[src/rtl/signal_sync_bank_if.sv]
// Bundle of the per-channel async inputs and the synchronised outputs.
interface signal_sync_bank_if #(
    parameter int NCH = 4
);
    logic [NCH-1:0] async_in;
    logic [NCH-1:0] sync_out;
    logic [NCH-1:0] rise_pls;
    logic [NCH-1:0] fall_pls;
    logic           chg_any;

    modport master (
        output async_in,
        input  sync_out,
        input  rise_pls,
        input  fall_pls,
        input  chg_any
    );

    modport slave (
        input  async_in,
        output sync_out,
        output rise_pls,
        output fall_pls,
        output chg_any
    );
endinterface

[src/rtl/signal_sync_bank.sv]
// Multi-channel level synchroniser with an optional per-channel glitch filter.
// The filter also produces one-cycle rise/fall pulses.
// Quasi-static single-bit controls only; bits of a bus are not kept coherent.
module signal_sync_bank #(
    parameter int             NCH      = 4,
    parameter int             STAGES   = 3,
    parameter logic [NCH-1:0] RST_VAL  = {NCH{1'b1}},
    parameter int             FILT_W   = 4,
    parameter int             FILT_LEN = 0
) (
    input  logic                clk,
    input  logic                rstn,
    signal_sync_bank_if.slave   sb
);

    // FILT_LEN 0 and 1 both update on the first disagreeing edge.
    localparam int                TC_INT = (FILT_LEN > 1) ? FILT_LEN - 1 : 0;
    localparam logic [FILT_W-1:0] TC     = FILT_W'(TC_INT);

    if (STAGES < 2 || STAGES > 4) begin : g_bad_stages
        $error("signal_sync_bank: STAGES must be in 2..4");
    end
    if (FILT_LEN >= (1 << FILT_W)) begin : g_bad_filt
        $error("signal_sync_bank: FILT_LEN must be below 2**FILT_W");
    end

    (* async_reg = "true" *) logic [NCH-1:0] r_chain [STAGES];
    logic [NCH-1:0] w_raw;
    logic [NCH-1:0] w_upd;
    logic [NCH-1:0] r_sync;
    logic [NCH-1:0] r_rise;
    logic [NCH-1:0] r_fall;
    logic           r_chg;

    // Plain flop chain, nothing between stages.
    always_ff @(posedge clk or negedge rstn) begin
        if (!rstn) begin
            for (int s = 0; s < STAGES; s++) r_chain[s] <= RST_VAL;
        end else begin
            r_chain[0] <= sb.async_in;
            for (int s = 1; s < STAGES; s++) r_chain[s] <= r_chain[s-1];
        end
    end

    assign w_raw = r_chain[STAGES-1];

    for (genvar ch = 0; ch < NCH; ch++) begin : g_ch
        logic [FILT_W-1:0] r_cnt;

        // Sync_out takes raw once raw has disagreed for the terminal count of edges.
        assign w_upd[ch] = (w_raw[ch] != r_sync[ch]) && (r_cnt == TC);

        // Count consecutive disagreeing cycles; any agreement restarts the count.
        always_ff @(posedge clk or negedge rstn) begin
            if (!rstn) begin
                r_cnt <= '0;
            end else if (w_raw[ch] == r_sync[ch] || r_cnt == TC) begin
                r_cnt <= '0;
            end else begin
                r_cnt <= r_cnt + 1'b1;
            end
        end
    end

    // Output level and edge pulses register together, so each pulse lands in the cycle the level changes.
    always_ff @(posedge clk or negedge rstn) begin
        if (!rstn) begin
            r_sync <= RST_VAL;
            r_rise <= '0;
            r_fall <= '0;
            r_chg  <= 1'b0;
        end else begin
            r_sync <= r_sync ^ w_upd;
            r_rise <= w_upd & w_raw;
            r_fall <= w_upd & ~w_raw;
            r_chg  <= |w_upd;
        end
    end

    assign sb.sync_out = r_sync;
    assign sb.rise_pls = r_rise;
    assign sb.fall_pls = r_fall;
    assign sb.chg_any  = r_chg;

endmodule

[src/flat_wrapper.sv]
// flat-port wrapper written by rule: the top's interface ports become plain ports
module signal_sync_bank_flat 
#(
    parameter int             NCH      = 4,
    parameter int             STAGES   = 3,
    parameter logic [NCH-1:0] RST_VAL  = {NCH{1'b1}},
    parameter int             FILT_W   = 4,
    parameter int             FILT_LEN = 0
)
  (clk, rstn, sb_async_in, sb_sync_out, sb_rise_pls, sb_fall_pls, sb_chg_any);
  signal_sync_bank_if #(.NCH(NCH)) sb_i ();
  input  logic clk;
  input  logic rstn;
  input wire logic [$bits(sb_i.async_in)-1:0] sb_async_in;
  output wire logic [$bits(sb_i.sync_out)-1:0] sb_sync_out;
  output wire logic [$bits(sb_i.rise_pls)-1:0] sb_rise_pls;
  output wire logic [$bits(sb_i.fall_pls)-1:0] sb_fall_pls;
  output wire logic [$bits(sb_i.chg_any)-1:0] sb_chg_any;
  assign sb_i.async_in = sb_async_in;
  assign sb_sync_out = sb_i.sync_out;
  assign sb_rise_pls = sb_i.rise_pls;
  assign sb_fall_pls = sb_i.fall_pls;
  assign sb_chg_any = sb_i.chg_any;
  signal_sync_bank #(.NCH(NCH), .STAGES(STAGES), .RST_VAL(RST_VAL), .FILT_W(FILT_W), .FILT_LEN(FILT_LEN)) u_core (.clk(clk), .rstn(rstn), .sb(sb_i));
endmodule
[config.mk]
export PLATFORM = asap7
export DESIGN_NAME = signal_sync_bank_flat
export DESIGN_NICKNAME = d
export VERILOG_FILES = /design/src/rtl/signal_sync_bank_if.sv /design/src/rtl/signal_sync_bank.sv /design/src/flat_wrapper.sv
export SDC_FILE = /design/constraint.sdc
export NUM_CORES = 1
export LEC_CHECK = 0
export BUFFER_PORTS_ARGS = -buffer_cell BUFx2_ASAP7_75t_R
export CORE_ASPECT_RATIO = 0.6
export CORE_MARGIN = 0.75
export CORE_UTILIZATION = 43
export CORNER = WC
export CTS_BUF_LIST = BUFx4_ASAP7_75t_R
export CTS_CLUSTER_DIAMETER = 30
export DETAILED_ROUTE_END_ITERATION = 10
export GPL_TIMING_DRIVEN = 0
export PLACE_DENSITY = 0.68
export SYNTH_ARGS = -nofsm -noshare
export SYNTH_HDL_FRONTEND = slang
export SYNTH_SLANG_ARGS = --single-unit
[constraint.sdc]
# times in ps, capacitances in fF
create_clock -name clk -period 320 [get_ports clk]
set_input_delay 32 -clock clk [delete_from_list [all_inputs] [get_ports clk]]
set_output_delay 32 -clock clk [all_outputs]
set_load 2 [all_outputs]
[asap7_excerpts/config.mk]
# From asap7/config.mk (excerpt)
# A value set with ?= is a default, which the design's own settings replace.
export DONT_USE_CELLS          = *x1p*_ASAP7* *xp*_ASAP7*
export DONT_USE_CELLS          += SDF* ICG*
export IO_PLACER_H             ?= M4
export IO_PLACER_V             ?= M5
export MIN_ROUTING_LAYER       ?= M2
export MIN_CLK_ROUTING_LAYER   ?= M4
export MAX_ROUTING_LAYER       ?= M7
[asap7_excerpts/tech.lef]
# From asap7/lef/asap7_tech_1x_201209.lef (excerpt)
LAYER M2
  TYPE ROUTING ;
  DIRECTION HORIZONTAL ;
  WIDTH 0.018 ;
  PITCH 0.045 0.036 ;
END M2
LAYER M3
  TYPE ROUTING ;
  DIRECTION VERTICAL ;
  PITCH 0.036 ;
  WIDTH 0.018 ;
END M3
LAYER M4
  TYPE ROUTING ;
  DIRECTION HORIZONTAL ;
  PITCH 0.048 ;
  WIDTH 0.024 ;
END M4
LAYER M5
  TYPE ROUTING ;
  DIRECTION VERTICAL ;
  PITCH 0.048 ;
  WIDTH 0.024 ;
END M5
LAYER M6
  TYPE ROUTING ;
  DIRECTION HORIZONTAL ;
  PITCH 0.064 ;
  WIDTH 0.032 ;
END M6
LAYER M7
  TYPE ROUTING ;
  DIRECTION VERTICAL ;
  PITCH 0.064 ;
  WIDTH 0.032 ;
  TYPE ROUTING ;
  DIRECTION VERTICAL ;
END M7
# From asap7/lef/asap7sc7p5t_28_R_1x_220121a.lef (excerpt)
SITE asap7sc7p5t
  CLASS CORE ;
  SIZE 0.054 BY 0.270 ;
END asap7sc7p5t
[asap7_excerpts/setRC.tcl]
# From asap7/setRC.tcl (excerpt)
# Resistance in kohm and capacitance in fF, per um of wire. Final timing uses extracted values instead.
set_layer_rc -layer M2 -resistance 4.62311E-02 -capacitance 1.84542E-01
set_layer_rc -layer M3 -resistance 3.63251E-02 -capacitance 1.53955E-01
set_layer_rc -layer M4 -resistance 2.03083E-02 -capacitance 1.89434E-01
set_layer_rc -layer M5 -resistance 1.93005E-02 -capacitance 1.71593E-01
set_layer_rc -layer M6 -resistance 1.18619E-02 -capacitance 1.76146E-01
set_layer_rc -layer M7 -resistance 1.25311E-02 -capacitance 1.47030E-01
set_wire_rc -signal -resistance 3.23151E-02 -capacitance 1.73323E-01
set_wire_rc -clock -resistance 5.13971E-02 -capacitance 1.44549E-01
[asap7_excerpts/cells.lib]
/* An excerpt, not the whole library; the values are those that the flow read. It holds, for a
   selection of cell families, the type with the most total area after synthesis of the first run.
   Some cells of the worst setup path after synthesis of the first run are included. Delay tables
   are given for some arcs of that path, cut to the rows and columns near its slews and loads. Of an
   arc's conditions, only those that set its delay on the path are kept. The other tables are
   samples, cut to their first index points. Units and nominal conditions, the same in each file,
   are given once. Other cells, attributes and tables are omitted. */
/* asap7/lib/NLDM/asap7sc7p5t_INVBUF_RVT_SS_nldm_220122.lib.gz */
library (asap7sc7p5t_INVBUF_RVT_SS_nldm_211120) {
  delay_model : table_lookup;
  capacitive_load_unit (1,ff);
  leakage_power_unit : "1pW";
  time_unit : "1ps";
  voltage_unit : "1V";
  nom_temperature : 100;
  nom_voltage : 0.63;
  operating_conditions (PVT_0P63V_100C) {
    process : 1;
    temperature : 100;
    voltage : 0.63;
  }
  cell (INVx1_ASAP7_75t_R) {
    area : 0.04374;
    leakage_power () {
      value : 707.158;
    }
    pin (Y) {
      direction : output;
      function : "!A";
    }
    pin (A) {
      direction : input;
      capacitance : 0.578766;
      rise_capacitance : 0.578766;
      fall_capacitance : 0.578112;
    }
  }
}
/* asap7/lib/NLDM/asap7sc7p5t_SEQ_RVT_SS_nldm_220123.lib */
library (asap7sc7p5t_SEQ_RVT_SS_nldm_220123) {
  lu_table_template (delay_template_7x7) {
    variable_1 : input_net_transition;
    variable_2 : total_output_net_capacitance;
  }
  power_lut_template (passive_power_template_7x1) {
    variable_1 : input_transition_time;
  }
  cell (DFFASRHQNx1_ASAP7_75t_R) {
    area : 0.37908;
    leakage_power () {
      value : 4004.39;
    }
    pin (QN) {
      direction : output;
      function : "IQN";
      timing () {
        related_pin : "CLK";
        timing_sense : non_unate;
        timing_type : rising_edge;
        cell_fall (delay_template_7x7) {
          index_1 ("5, 10");
          index_2 ("2.88, 5.76, 11.52");
          values ( \
            "103.894, 124.444, 157.11", \
            "105.75, 126.286, 158.988" \
          );
        }
      }
    }
    pin (CLK) {
      direction : input;
      capacitance : 0.433982;
      rise_capacitance : 0.433982;
      fall_capacitance : 0.433396;
      internal_power () {
        when : "(!D * !RESETN * !SETN * !QN)";
        rise_power (passive_power_template_7x1) {
          index_1 ("5, 10, 20");
          values ( \
            "0.212268, 0.210696, 0.208206" \
          );
        }
      }
    }
    pin (D) {
      direction : input;
      capacitance : 0.527811;
      rise_capacitance : 0.527811;
      fall_capacitance : 0.521693;
    }
    pin (RESETN) {
      direction : input;
      capacitance : 0.704025;
      rise_capacitance : 0.704025;
      fall_capacitance : 0.701066;
    }
    pin (SETN) {
      direction : input;
      capacitance : 1.02641;
      rise_capacitance : 1.02641;
      fall_capacitance : 1.0259;
    }
    ff (IQN,IQNN) {
      clear : "!SETN";
      clocked_on : "CLK";
      next_state : "!D";
      preset : "!RESETN";
    }
  }
}
/* asap7/lib/NLDM/asap7sc7p5t_SIMPLE_RVT_SS_nldm_211120.lib.gz */
library (asap7sc7p5t_SIMPLE_RVT_SS_nldm_211120) {
  lu_table_template (delay_template_7x7_x1) {
    variable_1 : input_net_transition;
    variable_2 : total_output_net_capacitance;
  }
  cell (AND2x2_ASAP7_75t_R) {
    area : 0.08748;
    pin (Y) {
      direction : output;
      function : "(A * B)";
      timing () {
        related_pin : "B";
        timing_sense : positive_unate;
        timing_type : combinational;
        cell_rise (delay_template_7x7_x1) {
          index_1 ("5, 10, 20");
          index_2 ("1.44, 2.88, 5.76");
          values ( \
            "27.9971, 33.6814, 43.6938", \
            "29.6422, 35.3243, 45.3045", \
            "32.8624, 38.5289, 48.544" \
          );
        }
      }
    }
    pin (A) {
      direction : input;
      capacitance : 0.447496;
      rise_capacitance : 0.447496;
      fall_capacitance : 0.437154;
    }
    pin (B) {
      direction : input;
      capacitance : 0.490388;
      rise_capacitance : 0.489888;
      fall_capacitance : 0.490388;
    }
  }
  cell (AND3x1_ASAP7_75t_R) {
    area : 0.08748;
    leakage_power () {
      value : 1507.8;
    }
    pin (Y) {
      direction : output;
      function : "(A * B * C)";
    }
    pin (A) {
      direction : input;
      capacitance : 0.548668;
      rise_capacitance : 0.547046;
      fall_capacitance : 0.548668;
    }
    pin (B) {
      direction : input;
      capacitance : 0.511133;
      rise_capacitance : 0.511133;
      fall_capacitance : 0.501984;
    }
    pin (C) {
      direction : input;
      capacitance : 0.510343;
      rise_capacitance : 0.510343;
      fall_capacitance : 0.499426;
    }
  }
  cell (OR3x1_ASAP7_75t_R) {
    area : 0.08748;
    pin (Y) {
      direction : output;
      function : "(A) + (B) + (C)";
      timing () {
        related_pin : "A";
        timing_sense : positive_unate;
        timing_type : combinational;
        cell_fall (delay_template_7x7_x1) {
          index_1 ("20, 40, 80, 160");
          index_2 ("0.72, 1.44, 2.88");
          values ( \
            "43.2267, 48.7517, 57.772", \
            "48.7704, 54.2611, 63.2867", \
            "58.1873, 64.1409, 73.3708", \
            "71.2779, 77.2032, 86.6937" \
          );
        }
      }
    }
    pin (A) {
      direction : input;
      capacitance : 0.549179;
      rise_capacitance : 0.549179;
      fall_capacitance : 0.548439;
    }
    pin (B) {
      direction : input;
      capacitance : 0.510903;
      rise_capacitance : 0.504309;
      fall_capacitance : 0.510903;
    }
    pin (C) {
      direction : input;
      capacitance : 0.511424;
      rise_capacitance : 0.50249;
      fall_capacitance : 0.511424;
    }
  }
  cell (XOR2x2_ASAP7_75t_R) {
    area : 0.16038;
    leakage_power () {
      value : 3291.53;
    }
    pin (Y) {
      direction : output;
      function : "(A * !B) + (!A * B)";
      timing () {
        related_pin : "B";
        timing_sense : negative_unate;
        timing_type : combinational;
        when : "A";
        cell_rise (delay_template_7x7_x1) {
          index_1 ("20, 40");
          index_2 ("1.44, 2.88");
          values ( \
            "53.2917, 59.2748", \
            "59.9333, 65.8999" \
          );
        }
      }
    }
    pin (A) {
      direction : input;
      capacitance : 0.847255;
      rise_capacitance : 0.783507;
      fall_capacitance : 0.847255;
    }
    pin (B) {
      direction : input;
      capacitance : 0.901156;
      rise_capacitance : 0.901156;
      fall_capacitance : 0.893152;
    }
  }
}
### After elaboration in Yosys (flattened, before gate mapping)

Index checks and enable logic that the tools add are counted.

| operators by class | value |
|---|---|
| add/sub/neg operators | 4 |
| reduce and logical (&&, ||, !) cells | 13 |
| multiplexer cells | 4 |
| eq/ne operators | 8 |
| bitwise gates (word level) | 4 |

Operators with widths:

| cell | number |
|---|---|
| adder 4 x 1 -> 4 bit (second input constant) | 4 |
| logical NOT 4 bit | 4 |
| 2-to-1 mux 4 bit | 4 |
| AND 4 bit | 2 |
| == test 1 bit | 4 |
| logical AND 1 bit | 4 |
| logical OR 1 bit | 4 |
| != test 1 bit | 4 |
| inverter 4 bit | 1 |
| OR reduction 4 bit | 1 |
| XOR 4 bit | 1 |

| storage, ports and cells | value |
|---|---|
| register bits after elaboration | 41 |
| bits of input ports | 6 |
| logic and storage cells | 44 |

### Longest topological paths before layout

Gate-level depths: netlist of the first run.

| logic depth | value |
|---|---|
| word-level depth | 3 |
| depth in mapped cells | 3 |
| mapped depth without buffers | 3 |

### Least setup slack after synthesis of the first run

OpenSTA, ideal clock, no wires.

| timing | value |
|---|---|
| path kind | register to register |
| start point | register u_core.g_ch[0].r_cnt[0] |
| end point | register u_core.g_ch[0].r_cnt[3] |
| path slack | 39.9 ps |
| required time | 286.2 ps |
| clock period less this slack | 280.1 ps |
| cell stages (with the launch flop) | 4 |
| setup time | 33.8 ps |
| data arrival time | 246.3 ps |
| cell sequence | DFFASRHQNx1 -> OR3x1 -> XOR2x2 -> AND2x2 |

| on the way | value |
|---|---|
| longest elaborated chain between the ends | 3 |
| elaborated cells between the ends (all ways) | 4 |
| those cells by class | add/sub (1); mux (1); reduce/logical (2) |

Ends and longest elaborated chain:

| what | RTL line | source |
|---|---|---|
| start, declared | signal_sync_bank.sv:48 | `logic [FILT_W-1:0] r_cnt;` |
| start signal, assigned | signal_sync_bank.sv:60 | `r_cnt <= r_cnt + 1'b1;` |
| parallel branches: the longest is 2 deep, another holds adder 4 x 1 -> 4 bit | n/a |  |
| 2-to-1 mux 4 bit (*) | signal_sync_bank.sv:57 | `end else if (w_raw[ch] == r_sync[ch] \|\| r_cnt == TC) begin` |

Mark *: on every way between the ends.

### Worst setup path in the final report of the first run

| timing | value |
|---|---|
| start point | register u_core.g_ch[3].r_cnt[0] |
| end point | register u_core.r_chg, in the netlist u_core.sb.chg_any |

| on the way | value |
|---|---|
| longest elaborated chain between the ends | 3 |

Ends and longest elaborated chain:

| what | RTL line | source |
|---|---|---|
| start, declared | signal_sync_bank.sv:48 |  |
| start signal, assigned | signal_sync_bank.sv:60 |  |
| logical NOT 4 bit | signal_sync_bank.sv:51 | `assign w_upd[ch] = (w_raw[ch] != r_sync[ch]) && (r_cnt == TC);` |
| logical AND 1 bit | signal_sync_bank.sv:51 |  |
| OR reduction 4 bit | signal_sync_bank.sv:76 | `r_chg <= \|w_upd;` |
| end signal, assigned | signal_sync_bank.sv:76 |  |
| end, declared | signal_sync_bank.sv:33 | `logic r_chg;` |

Every way passes these cells.

### Use of the excerpt's cells after synthesis of the first run

Cells by type:

| cell | number | area of all instances (sq um) |
|---|---|---|
| DFFASRHQNx1 | 41 | 15.542 |
| XOR2x2 | 12 | 1.925 |
| AND3x1 | 16 | 1.400 |
| INVx1 | 29 | 1.268 |
| AND2x2 | 8 | 0.700 |
| OR3x1 | 4 | 0.350 |
| types not in the excerpt (7) | 20 | 2.202 |
| total | 130 | 23.386 |

### Cell delays on the worst setup path before layout of the first run

OpenSTA, ideal clock, no wires.

| start of the path | value |
|---|---|
| path kind | register to register |
| clock arrival at the launching flip-flop | 0.0 ps |

Arc by arc:

| cell | timing arc | edges | input slew (ps) | fanout | output load (fF) | arc delay (ps) | output arrival (ps) |
|---|---|---|---|---|---|---|---|
| DFFASRHQNx1 | CLK to QN | rise to fall | 0.0 | 5 | 3.51 | 106.6 | 106.6 |
| OR3x1 | A to Y | fall to fall | 66.0 | 2 | 1.44 | 60.7 | 167.3 |
| XOR2x2 | B to Y | fall to rise | 27.3 | 1 | 0.49 | 51.8 | 219.1 |
| AND2x2 | B to Y | rise to rise | 13.6 | 1 | 0.53 | 27.2 | 246.3 |

| end of the path | value |
|---|---|
| data arrival time | 246.3 ps |
| required time | 286.2 ps |
| path slack | 39.9 ps |

==> flow_summary_export.csv, run 1 <==
group,metric,value,unit
outcome,status,"finished clean",
worst_setup_path,path_cells,"AND4x2 > AO22x2 > OR2x6",
placed_design,dp_hpwl,227,um
route,drc,0,
worst_setup_path,startpoint,"u_core.g_ch[3].r_cnt[0]",
timing,post-route-min-period,301,ps
grt,grt_pass1_vias,1353,
worst_setup_path,crit_path_end_kind,"flip-flop",
worst_setup_path,r2r_slack,19,ps
worst_setup_path,critPathKind,"reg -> reg",
placed_design,place_congestion,0.519,
floorplan,die_area,79.5,um^2
worst_setup_path,reg2reg_to,"u_core.sb.chg_any",
power_and_ir_drop,peakVddDrop,0.00224,V
floorplan,die_x,11.0,um
yosys,ys.warnings.count,1,
placed_design,numPortBuffers,18,
layout,final_nets,219,
clocking,clkSlewWorstSetupHoldPaths,33,ps
worst_setup_path,cp.arrival,354,ps
timing,slew_headroom,73.6,%
timing,max_freq,3320,MHz
worst_setup_path,cp_top_family,"flip-flops",
grt,overflow,0,
worst_setup_path,path_max_fanout,6,
worst_setup_path,regToRegStartpoint,"u_core.g_ch[3].r_cnt[0]",
timing,post-route-period-util,94.1,%
worst_setup_path,cpPeakStageDelay,116,ps
grt,grt_pass1_wl,576,um
clocking,cts_htree_levels,2,
yosys,synthDominantCellAreaShare,66.5,%
route,wl,346,um
power_and_ir_drop,finalPower,170,uW
grt,grt_start_max_net_pins,42,
worst_hold_path,hold_class,"in -> async",
worst_setup_path,cpMaxStageDelayCell,"DFFASRHQNx1",
route,vias_per_cell,5.40,
yosys,synth_area_leaders,"DFFASRHQNx1 66%, XOR2x2 8.2%, AND3x1 6.0%",
timing,clock_skew,4.70,ps
layout,num-fill-cells,272,
route,dr.pass1.iters,2,
yosys,ys_ff_latch,41,
route,drtAntennaViolNets,0,
power_and_ir_drop,p_leak,276,nW
clocking,cts_setup_buffers,0,
timing,final_hold_viol_count,0,
yosys,avgSynthCellArea,0.180,um^2
route,drt_iter0_drc,37,
clocking,cts_tree,"done",
worst_setup_path,worst-path-buf-inv,0,
floorplan,core_area,51.3,um^2
timing,rsz0062_at_grt,"no",
layout,drive_gt1_share,34.7,%
worst_setup_path,reg2reg_depth,3,
clocking,cts.sinks,41,
clocking,clk_latency,79,ps
clocking,clockBufferDepth,2,
route,vias,1367,
floorplan,pin_count,19,
layout,seq_area,15.5,um^2
layout,area_growth,27.7,%
timing,tns,0,ps
floorplan,start_util,45.6,%
yosys,yosysSeqAreaShare,66.5,%
yosys,synth_area_leader_cell,"DFFASRHQNx1",
layout,diodes,0,
floorplan,chipHeight,7.21,um
worst_setup_path,required,373,ps
timing,setup_violations,0,
yosys,netlist-cell-type-count,13,
yosys,syn_inst,130,
timing,slew_viol_final,0,
timing,tightest_slew,84.5,ps
worst_setup_path,start_kind,"flip-flop",
route,wl_per_cell,1.37,um
yosys,synth_area,23.4,um^2
layout,multi_input_comb_area,6.53,um^2
grt,grt_usage,5.66,%
run,max-cap-violations,0,
clocking,numCtsBuffers,5,
floorplan,num_rows,20,
clocking,root_buffer,"BUFx4",
power_and_ir_drop,p_per_area,5680,nW/um^2
==> what timing repair did <==
item | in CTS | in global routing
resized for setup | 0 | 0
hold buffers | 9 | 7
endpoints found under the hold margin | 4 | 16
==> through the flow <==
| step | util (%) | setup WS, ps | instances | hold WS [ps] | cell area (um^2) |
|---|---|---|---|---|---|
| after floorplan | - | 39.9 | 170 | -10.8 | 25.1 |
| after global placement | 53.8 | 29.9 | 228 | 38.7 | 27.6 |
| after detailed placement | 53.8 | 25.1 | 228 | 38.9 | 27.6 |
| after CTS | 56.4 | 17.9 | 244 | 0.402 | 28.9 |
| after global routing | 58.2 | 7.14 | 253 | 22.7 | 29.9 |
| final | 58.2 | 18.8 | 253 | 24.8 | 29.9 |
==> how the worst max path moves through the flow <==
| stage | endpoint | slack [ps] | depth (start not counted) |
|---|---|---|---|
| finish | u_core.sb.chg_any | 19 | 3 |
| global route | sb_sync_out[3] | 7 | 2 |
| CTS | u_core.sb.chg_any | 18 | 3 |
| detailed placement | u_core.sb.chg_any | 25 | 3 |
| global placement | u_core.sb.chg_any | 30 | 3 |
| floorplan | u_core.g_ch[0].r_cnt[3] | 40 | 3 |
==> synth_stat cells <==
| master | count |
|---|---|
| DFFASRHQNx1 | 41 |
| INVx1 | 29 |
| AND3x1 | 16 |
| XOR2x2 | 12 |
| AND2x2 | 8 |
| AND4x2 | 4 |
| NAND2x1 | 4 |
| OA21x2 | 4 |
| OAI21x1 | 4 |
| OR3x1 | 4 |
| AO22x2 | 2 |
| OR2x6 | 1 |
| TIEHIx1 | 1 |
==> area by class of cell <==
class | count | share of cell area, %
Tap cell | 40 | 3.91
Clock inverter | 1 | 0.195
Timing Repair Buffer | 36 | 9.67
Tie cell | 41 | 6.01
Sequential cell | 41 | 52.1
Multi-Input combinational cell | 59 | 21.9
Clock buffer | 6 | 2.05
Inverter | 29 | 4.25
==> sequential cells by signal, summed over array words and instances (netlist names) <==
name                count
u_core.sb.sync_out      4
u_core.r_chain          8
u_core.sb.chg_any       1
u_core.w_raw            4
u_core.sb.fall_pls      4
u_core.g_ch.r_cnt      16
u_core.sb.rise_pls      4
==> routing by layer <==
layer / track usage (%) / share of wire (%) / wire length [um]
M3: 12.0 / 51 / 177
M7: 0 / 0 / 0
M6: 0 / 0 / 0
M4: 2.37 / 6.1 / 21
M2: 11.5 / 39 / 135
M5: 1.90 / 2.9 / 10
==> worst min-delay path: stages <==
cell and delay, ps:
BUFx2 19, BUFx2 23, BUFx2 25, BUFx2 45
==> power breakdown <==
group	total (mW)	leakage, nW	switching [mW]	internal, mW
clock network	0.0623	10.6	0.0352	0.0271
registers	0.0859	88.9	0.00211	0.0837
logic	0.0214	177	0.0116	0.00961
total	0.170	276	0.0488	0.120
==> cell usage in the layout (no fill, tap or decap) <==
master / n
INVx2: 1
BUFx12f: 1
BUFx2: 34
AND3x1: 16
OA21x2: 4
OR3x1: 4
DFFASRHQNx1: 41
OAI21x1: 4
BUFx4: 6
INVx1: 29
TIEHIx1: 41
BUFx6f: 1
AO22x2: 2
AND2x2: 8
OR2x6: 1
NAND2x1: 4
XOR2x2: 12
AND4x2: 4
==> kinds of logic (layout without fill, tap and decap cells) <==
family | after synthesis | in the layout | share of synthesized area, %
buf+inv | 29 | 72 | 5.42
simple gates | 37 | 37 | 14.7
xor+xnor | 12 | 12 | 8.23
compound gates | 10 | 10 | 4.99
other cells | 1 | 41 | 0.187
flops | 41 | 41 | 66.5
Note: power is estimated with default switching activity, not from simulation.
==> run 2: changes to the inputs <==
Settings changed: CORE_UTILIZATION 43 to 60, PLACE_DENSITY 0.68 to 0.88, SLEW_MARGIN from default to 0.
==> run 2 against run 1 <==
  * Via count up 0.29%
  * Register-to-register slack worse by 3 ps
  * Sequential power about the same
  * Clock skew up 0.91 ps
  * Combinational power about the same
  * Global-route usage increased by 2.0 points
  * Cell count down 2.4%
  * First-iteration DRC count grew 16%
  * Critical endpoint unchanged
  * Wire length shrank 4.6%
  * Largest power group unchanged
  * Highest routed layer unchanged
  * Worst hold slack worse by 12 ps
==> flow_summary_export.csv, run 2 (synthesized netlist as in run 1, its figures left out) <==
group,metric,value,unit
outcome,status,"finished clean",
worst_setup_path,critPathKind,"reg -> reg",
clocking,clkSlewWorstSetupHoldPaths,36,ps
layout,top_regs,"u_core.g_ch.r_cnt: 16 flops, u_core.r_chain: 8 flops",
worst_setup_path,start_kind,"flip-flop",
route,vias_per_cell,5.55,
worst_setup_path,cpMaxStageDelayCell,"DFFASRHQNx1",
worst_setup_path,worst-path-buf-inv,0,
worst_setup_path,reg2reg_depth,3,
route,dr.pass1.iters,3,
timing,max_freq,3290,MHz
worst_setup_path,crit_path_end_kind,"flip-flop",
worst_setup_path,path_cells,"AND4x2 > AO22x2 > OR2x6",
layout,diodes,0,
floorplan,num_rows,17,
placed_design,dp_slack,26.2,ps
route,wl_m2,114,um
clocking,cts_setup_buffers,0,
route,vias,1371,
clocking,cts.sinks,41,
grt,grt_pass1_vias,1313,
placed_design,place_congestion,0.538,
layout,largest_register_ffs,16,
floorplan,start_util,63.3,%
layout,design_area,29.8,um^2
clocking,cts_tree,"done",
route,drc,0,
worst_setup_path,required,372,ps
route,wl_per_cell,1.34,um
worst_setup_path,cp_top_family,"flip-flops",
timing,post-route-period-util,95.0,%
layout,area_growth,27.4,%
layout,largest-register,"u_core.g_ch.r_cnt",
timing,tightest_slew,83.9,ps
grt,grt_pass1_wl,593,um
power_and_ir_drop,finalPower,172,uW
placed_design,numPortBuffers,18,
route,dr_wl_m3,172,um
worst_setup_path,reg2reg_to,"u_core.sb.chg_any",
timing,rsz0062_at_grt,"no",
run,max-cap-violations,0,
grt,grt_start_max_net_pins,42,
clocking,clockBufferDepth,2,
worst_setup_path,regToRegStartpoint,"u_core.g_ch[3].r_cnt[0]",
floorplan,chipHeight,6.34,um
layout,final_nets,218,
route,wl,330,um
timing,slew_headroom,73.8,%
floorplan,die_x,9.56,um
floorplan,pin_count,19,
clocking,root_buffer,"BUFx4",
worst_setup_path,cp.arrival,356,ps
layout,layout_common_cells,"41 x DFFASRHQNx1, 41 x TIEHIx1, 33 x BUFx2, 29 x INVx1, 16 x AND3x1",
clocking,cts_htree_levels,2,
power_and_ir_drop,p_leak,279,nW
timing,fin_ws,15.9,ps
worst_setup_path,r2r_slack,16,ps
worst_setup_path,cpPeakStageDelay,118,ps
timing,final_hold_viol_count,0,
timing,slew_viol_final,0,
route,drt_iter0_drc,43,
timing,tns,0,ps
timing,clock_skew,5.61,ps
timing,setup_violations,0,
worst_setup_path,path_max_fanout,6,
timing,post-route-min-period,304,ps
layout,drive_gt1_share,34.7,%
floorplan,core_area,36.9,um^2
grt,grt_usage,7.70,%
clocking,clk_latency,80,ps
placed_design,dpl_cell_area,27.4,um^2
route,wl_m4,31,um
floorplan,die_area,60.6,um^2
clocking,numCtsBuffers,5,
route,drtAntennaViolNets,0,
grt,overflow,0,
placed_design,dp_hpwl,225,um
power_and_ir_drop,p_per_area,5770,nW/um^2
power_and_ir_drop,peakVddDrop,0.00245,V
worst_hold_path,hold_class,"in -> async",
==> run 2: cell count changes in the layout (fill, tap and decap cells not counted) <==
cell     change
BUFx12f      +1
BUFx2        -1
BUFx6f       -1
INVx3        +1
==> run 2: worst max-delay path by stage <==
stage | endpoint | depth (start not counted) | slack [ps] | startpoint
after global placement | u_core.sb.chg_any | 3 | 33 | u_core.g_ch[3].r_cnt[0]
after global routing | u_core.sb.chg_any | 3 | 6 | u_core.g_ch[3].r_cnt[0]
final | u_core.sb.chg_any | 3 | 16 | u_core.g_ch[3].r_cnt[0]
after detailed placement | u_core.sb.chg_any | 3 | 26 | u_core.g_ch[3].r_cnt[0]
after CTS | u_core.sb.chg_any | 3 | 16 | u_core.g_ch[3].r_cnt[0]
after floorplan | u_core.g_ch[0].r_cnt[3] | 3 | 40 | u_core.g_ch[0].r_cnt[0]
==> run 2: per-stage QoR <==
stage                     utilization (%)  hold slack [ps]  std cells
after floorplan                         -            -10.8        170
after global placement               74.3             39.0        222
after detailed placement             74.3             38.9        222
after CTS                            78.7             12.2        242
after global routing                 80.7             11.8        247
final                                80.7             12.5        247
==> run 2: repair_timing <==
| item | CTS | global route |
|---|---|---|
| resized for setup | 0 | 0 |
| hold buffers | 12 | 3 |
| endpoints found under the hold margin | 4 | 21 |
==> run 2: power breakdown <==
| part | internal [mW] | total (mW) | switching, mW |
|---|---|---|---|
| combinational | 0.00982 | 0.0215 | 0.0116 |
| clock | 0.0281 | 0.0647 | 0.0366 |
| sequential | 0.0836 | 0.0858 | 0.00209 |
==> run 2: worst min-delay path: stages <==
cell     delay [ps]
BUFx2            19
BUFx2            24
BUFx2            31
BUFx12f          33
==> run 2: area by class of cell <==
class                      count  area [um^2]
timing repair buffer          35         2.93
tap                           34        0.991
tie                           41         1.79
fill                         156         7.13
clock buffer                   6        0.612
multi-input combinational     59         6.53
clock inverter                 2        0.131
inverter                      29         1.27
sequential                    41         15.5
==> run 2: routing by layer <==
layer / track usage [%] / vias to the layer above / part of all wire [%]
M7: 0 / - / 0
M6: 0 / 0 / 0
M5: 2.87 / 0 / 3.3
M4: 3.54 / 15 / 9.4
M3: 13.9 / 71 / 52
M2: 18.2 / 763 / 35
M1: - / 522 / -
==> run 3: changes to the inputs <==
Settings changed: CORE_UTILIZATION 60 to 55, PLACE_DENSITY 0.88 to 0.82.
==> run 3 against run 2 <==
  * Clock power grew 7.4%
  * Wire length shrank 6.1%
  * Via count shrank 2.8%
  * Worst setup slack gained 1.7 ps
  * Critical endpoint unchanged
  * Highest routed layer unchanged
==> flow_summary_export.csv, run 3 (synthesized netlist as in run 1, its figures left out) <==
group,metric,value,unit
outcome,status,"finished clean",
clocking,root_buffer,"BUFx4",
layout,top_regs,"u_core.g_ch.r_cnt: 16 flops, u_core.r_chain: 8 flops",
placed_design,place_congestion,0.543,
worst_hold_path,hold_class,"in -> reg",
worst_hold_path,hold-path-cell-count,3,
worst_setup_path,start_kind,"flip-flop",
worst_setup_path,regToRegStartpoint,"u_core.g_ch[3].r_cnt[0]",
route,drtAntennaViolNets,0,
route,drt_iter0_drc,33,
timing,max_freq,3310,MHz
layout,largest_register_ffs,16,
timing,tightest_slew,82.5,ps
timing,clock_skew,4.60,ps
route,dr_wl_m3,164,um
route,vias,1332,
clocking,cts_setup_buffers,0,
route,drc,0,
placed_design,numPortBuffers,18,
clocking,clkSlewWorstSetupHoldPaths,33,ps
clocking,clockBufferDepth,2,
route,wl_m2,115,um
clocking,cts_htree_levels,2,
clocking,cts_tree,"done",
layout,layout_common_cells,"41 x DFFASRHQNx1, 41 x TIEHIx1, 29 x INVx1, 29 x BUFx2, 16 x AND3x1",
route,vias_per_cell,5.44,
floorplan,num_rows,18,
worst_setup_path,reg2reg_to,"u_core.sb.chg_any",
worst_setup_path,required,370,ps
layout,drive_gt1_share,33.5,%
floorplan,die_area,65.0,um^2
clocking,cts_resized,0,
timing,post-route-min-period,302,ps
worst_setup_path,crit_path_end_kind,"flip-flop",
route,dr.pass1.iters,2,
power_and_ir_drop,p_per_area,5950,nW/um^2
clocking,clk_latency,78,ps
clocking,numCtsBuffers,5,
grt,grt_pass1_vias,1276,
layout,diodes,0,
grt,grt_pass1_wl,534,um
worst_hold_path,hold_path_end,"u_core.r_chain[10]",
worst_setup_path,reg2reg_depth,3,
grt,grt_usage,6.39,%
power_and_ir_drop,p_leak,276,nW
worst_setup_path,critPathKind,"reg -> reg",
floorplan,pin_count,19,
route,wl,310,um
run,max-cap-violations,0,
clocking,cts.sinks,41,
worst_hold_path,hold_start,"sb_async_in[2]",
floorplan,die_x,9.92,um
worst_setup_path,path_max_fanout,6,
placed_design,dp_hpwl,226,um
timing,slew_viol_final,0,
layout,area_growth,26.5,%
floorplan,start_util,57.5,%
layout,final_nets,214,
floorplan,chipHeight,6.55,um
timing,setup_violations,0,
worst_setup_path,cp.arrival,352,ps
grt,grt_start_max_net_pins,42,
grt,overflow,0,
route,wl_per_cell,1.27,um
layout,fin_util,72.7,%
timing,rsz0062_at_grt,"no",
floorplan,core_area,40.7,um^2
power_and_ir_drop,peakVddDrop,0.00244,V
timing,tns,0,ps
worst_setup_path,r2r_slack,18,ps
layout,largest-register,"u_core.g_ch.r_cnt",
timing,slew_headroom,74.2,%
timing,post-route-period-util,94.5,%
timing,final_hold_viol_count,0,
route,wl_m4,24,um
==> run 3: worst max-delay path, stage by stage, from the launching register on <==
cell and delay (ps):
DFFASRHQNx1 116, AND4x2 83, AO22x2 45, OR2x6 29
==> run 3: power by group <==
group / total [mW] / switching (mW) / internal (mW)
clock: 0.0695 / 0.0345 / 0.0350
sequential: 0.0859 / 0.00212 / 0.0837
combinational: 0.0205 / 0.0111 / 0.00927
==> run 3: timing repair <==
item / CTS / global route
endpoints found under the hold margin: 4 / 8
setup endpoints to repair: 0 / 0
hold buffers: 8 / 3
==> run 3: final cells by class <==
class                      count  area (um^2)
timing repair buffer          31         2.58
multi-input combinational     59         6.53
sequential                    41         15.5
tie                           41         1.79
clock buffer                   8        0.816
inverter                      29         1.27
fill                         188         11.1
tap                           36         1.05
==> run 3: per-stage QoR <==
stage | cells | setup slack (ps) | area [um^2] | total power [mW] | hold WS (ps)
6_report | 245 | 17.7 | 29.6 | 0.176 | 2.61
5_1_grt | 245 | 11.4 | 29.6 | 0.182 | 0.197
4_1_cts | 240 | 18.5 | 28.9 | 0.175 | 1.49
3_5_place_dp | 224 | 28.2 | 27.5 | 0.105 | 38.9
3_3_place_gp | 224 | 30.9 | 27.5 | 0.105 | 39.0
2_1_floorplan | 170 | 39.9 | 25.1 | 0.0990 | -10.8
==> run 3: worst max path at each step <==
stage | start | to | slack (ps)
4_1_cts | u_core.g_ch[3].r_cnt[0] | u_core.sb.chg_any | 18
2_1_floorplan | u_core.g_ch[0].r_cnt[0] | u_core.g_ch[0].r_cnt[3] | 40
3_3_place_gp | u_core.g_ch[3].r_cnt[0] | u_core.sb.chg_any | 31
3_5_place_dp | u_core.g_ch[3].r_cnt[0] | u_core.sb.chg_any | 28
5_1_grt | u_core.g_ch[3].r_cnt[0] | u_core.sb.chg_any | 11
6_report | u_core.g_ch[3].r_cnt[0] | u_core.sb.chg_any | 18
==> run 3: routing by layer <==
layer  global-route usage (%)  vias to the layer above  part of all wire, %
M1                          -                      514                    -
M2                       13.7                      738                   37
M3                       13.4                       68                   53
M4                       2.84                       12                  7.7
M5                       1.38                        0                  1.9
M6                          0                        0                    0
M7                          0                        -                    0
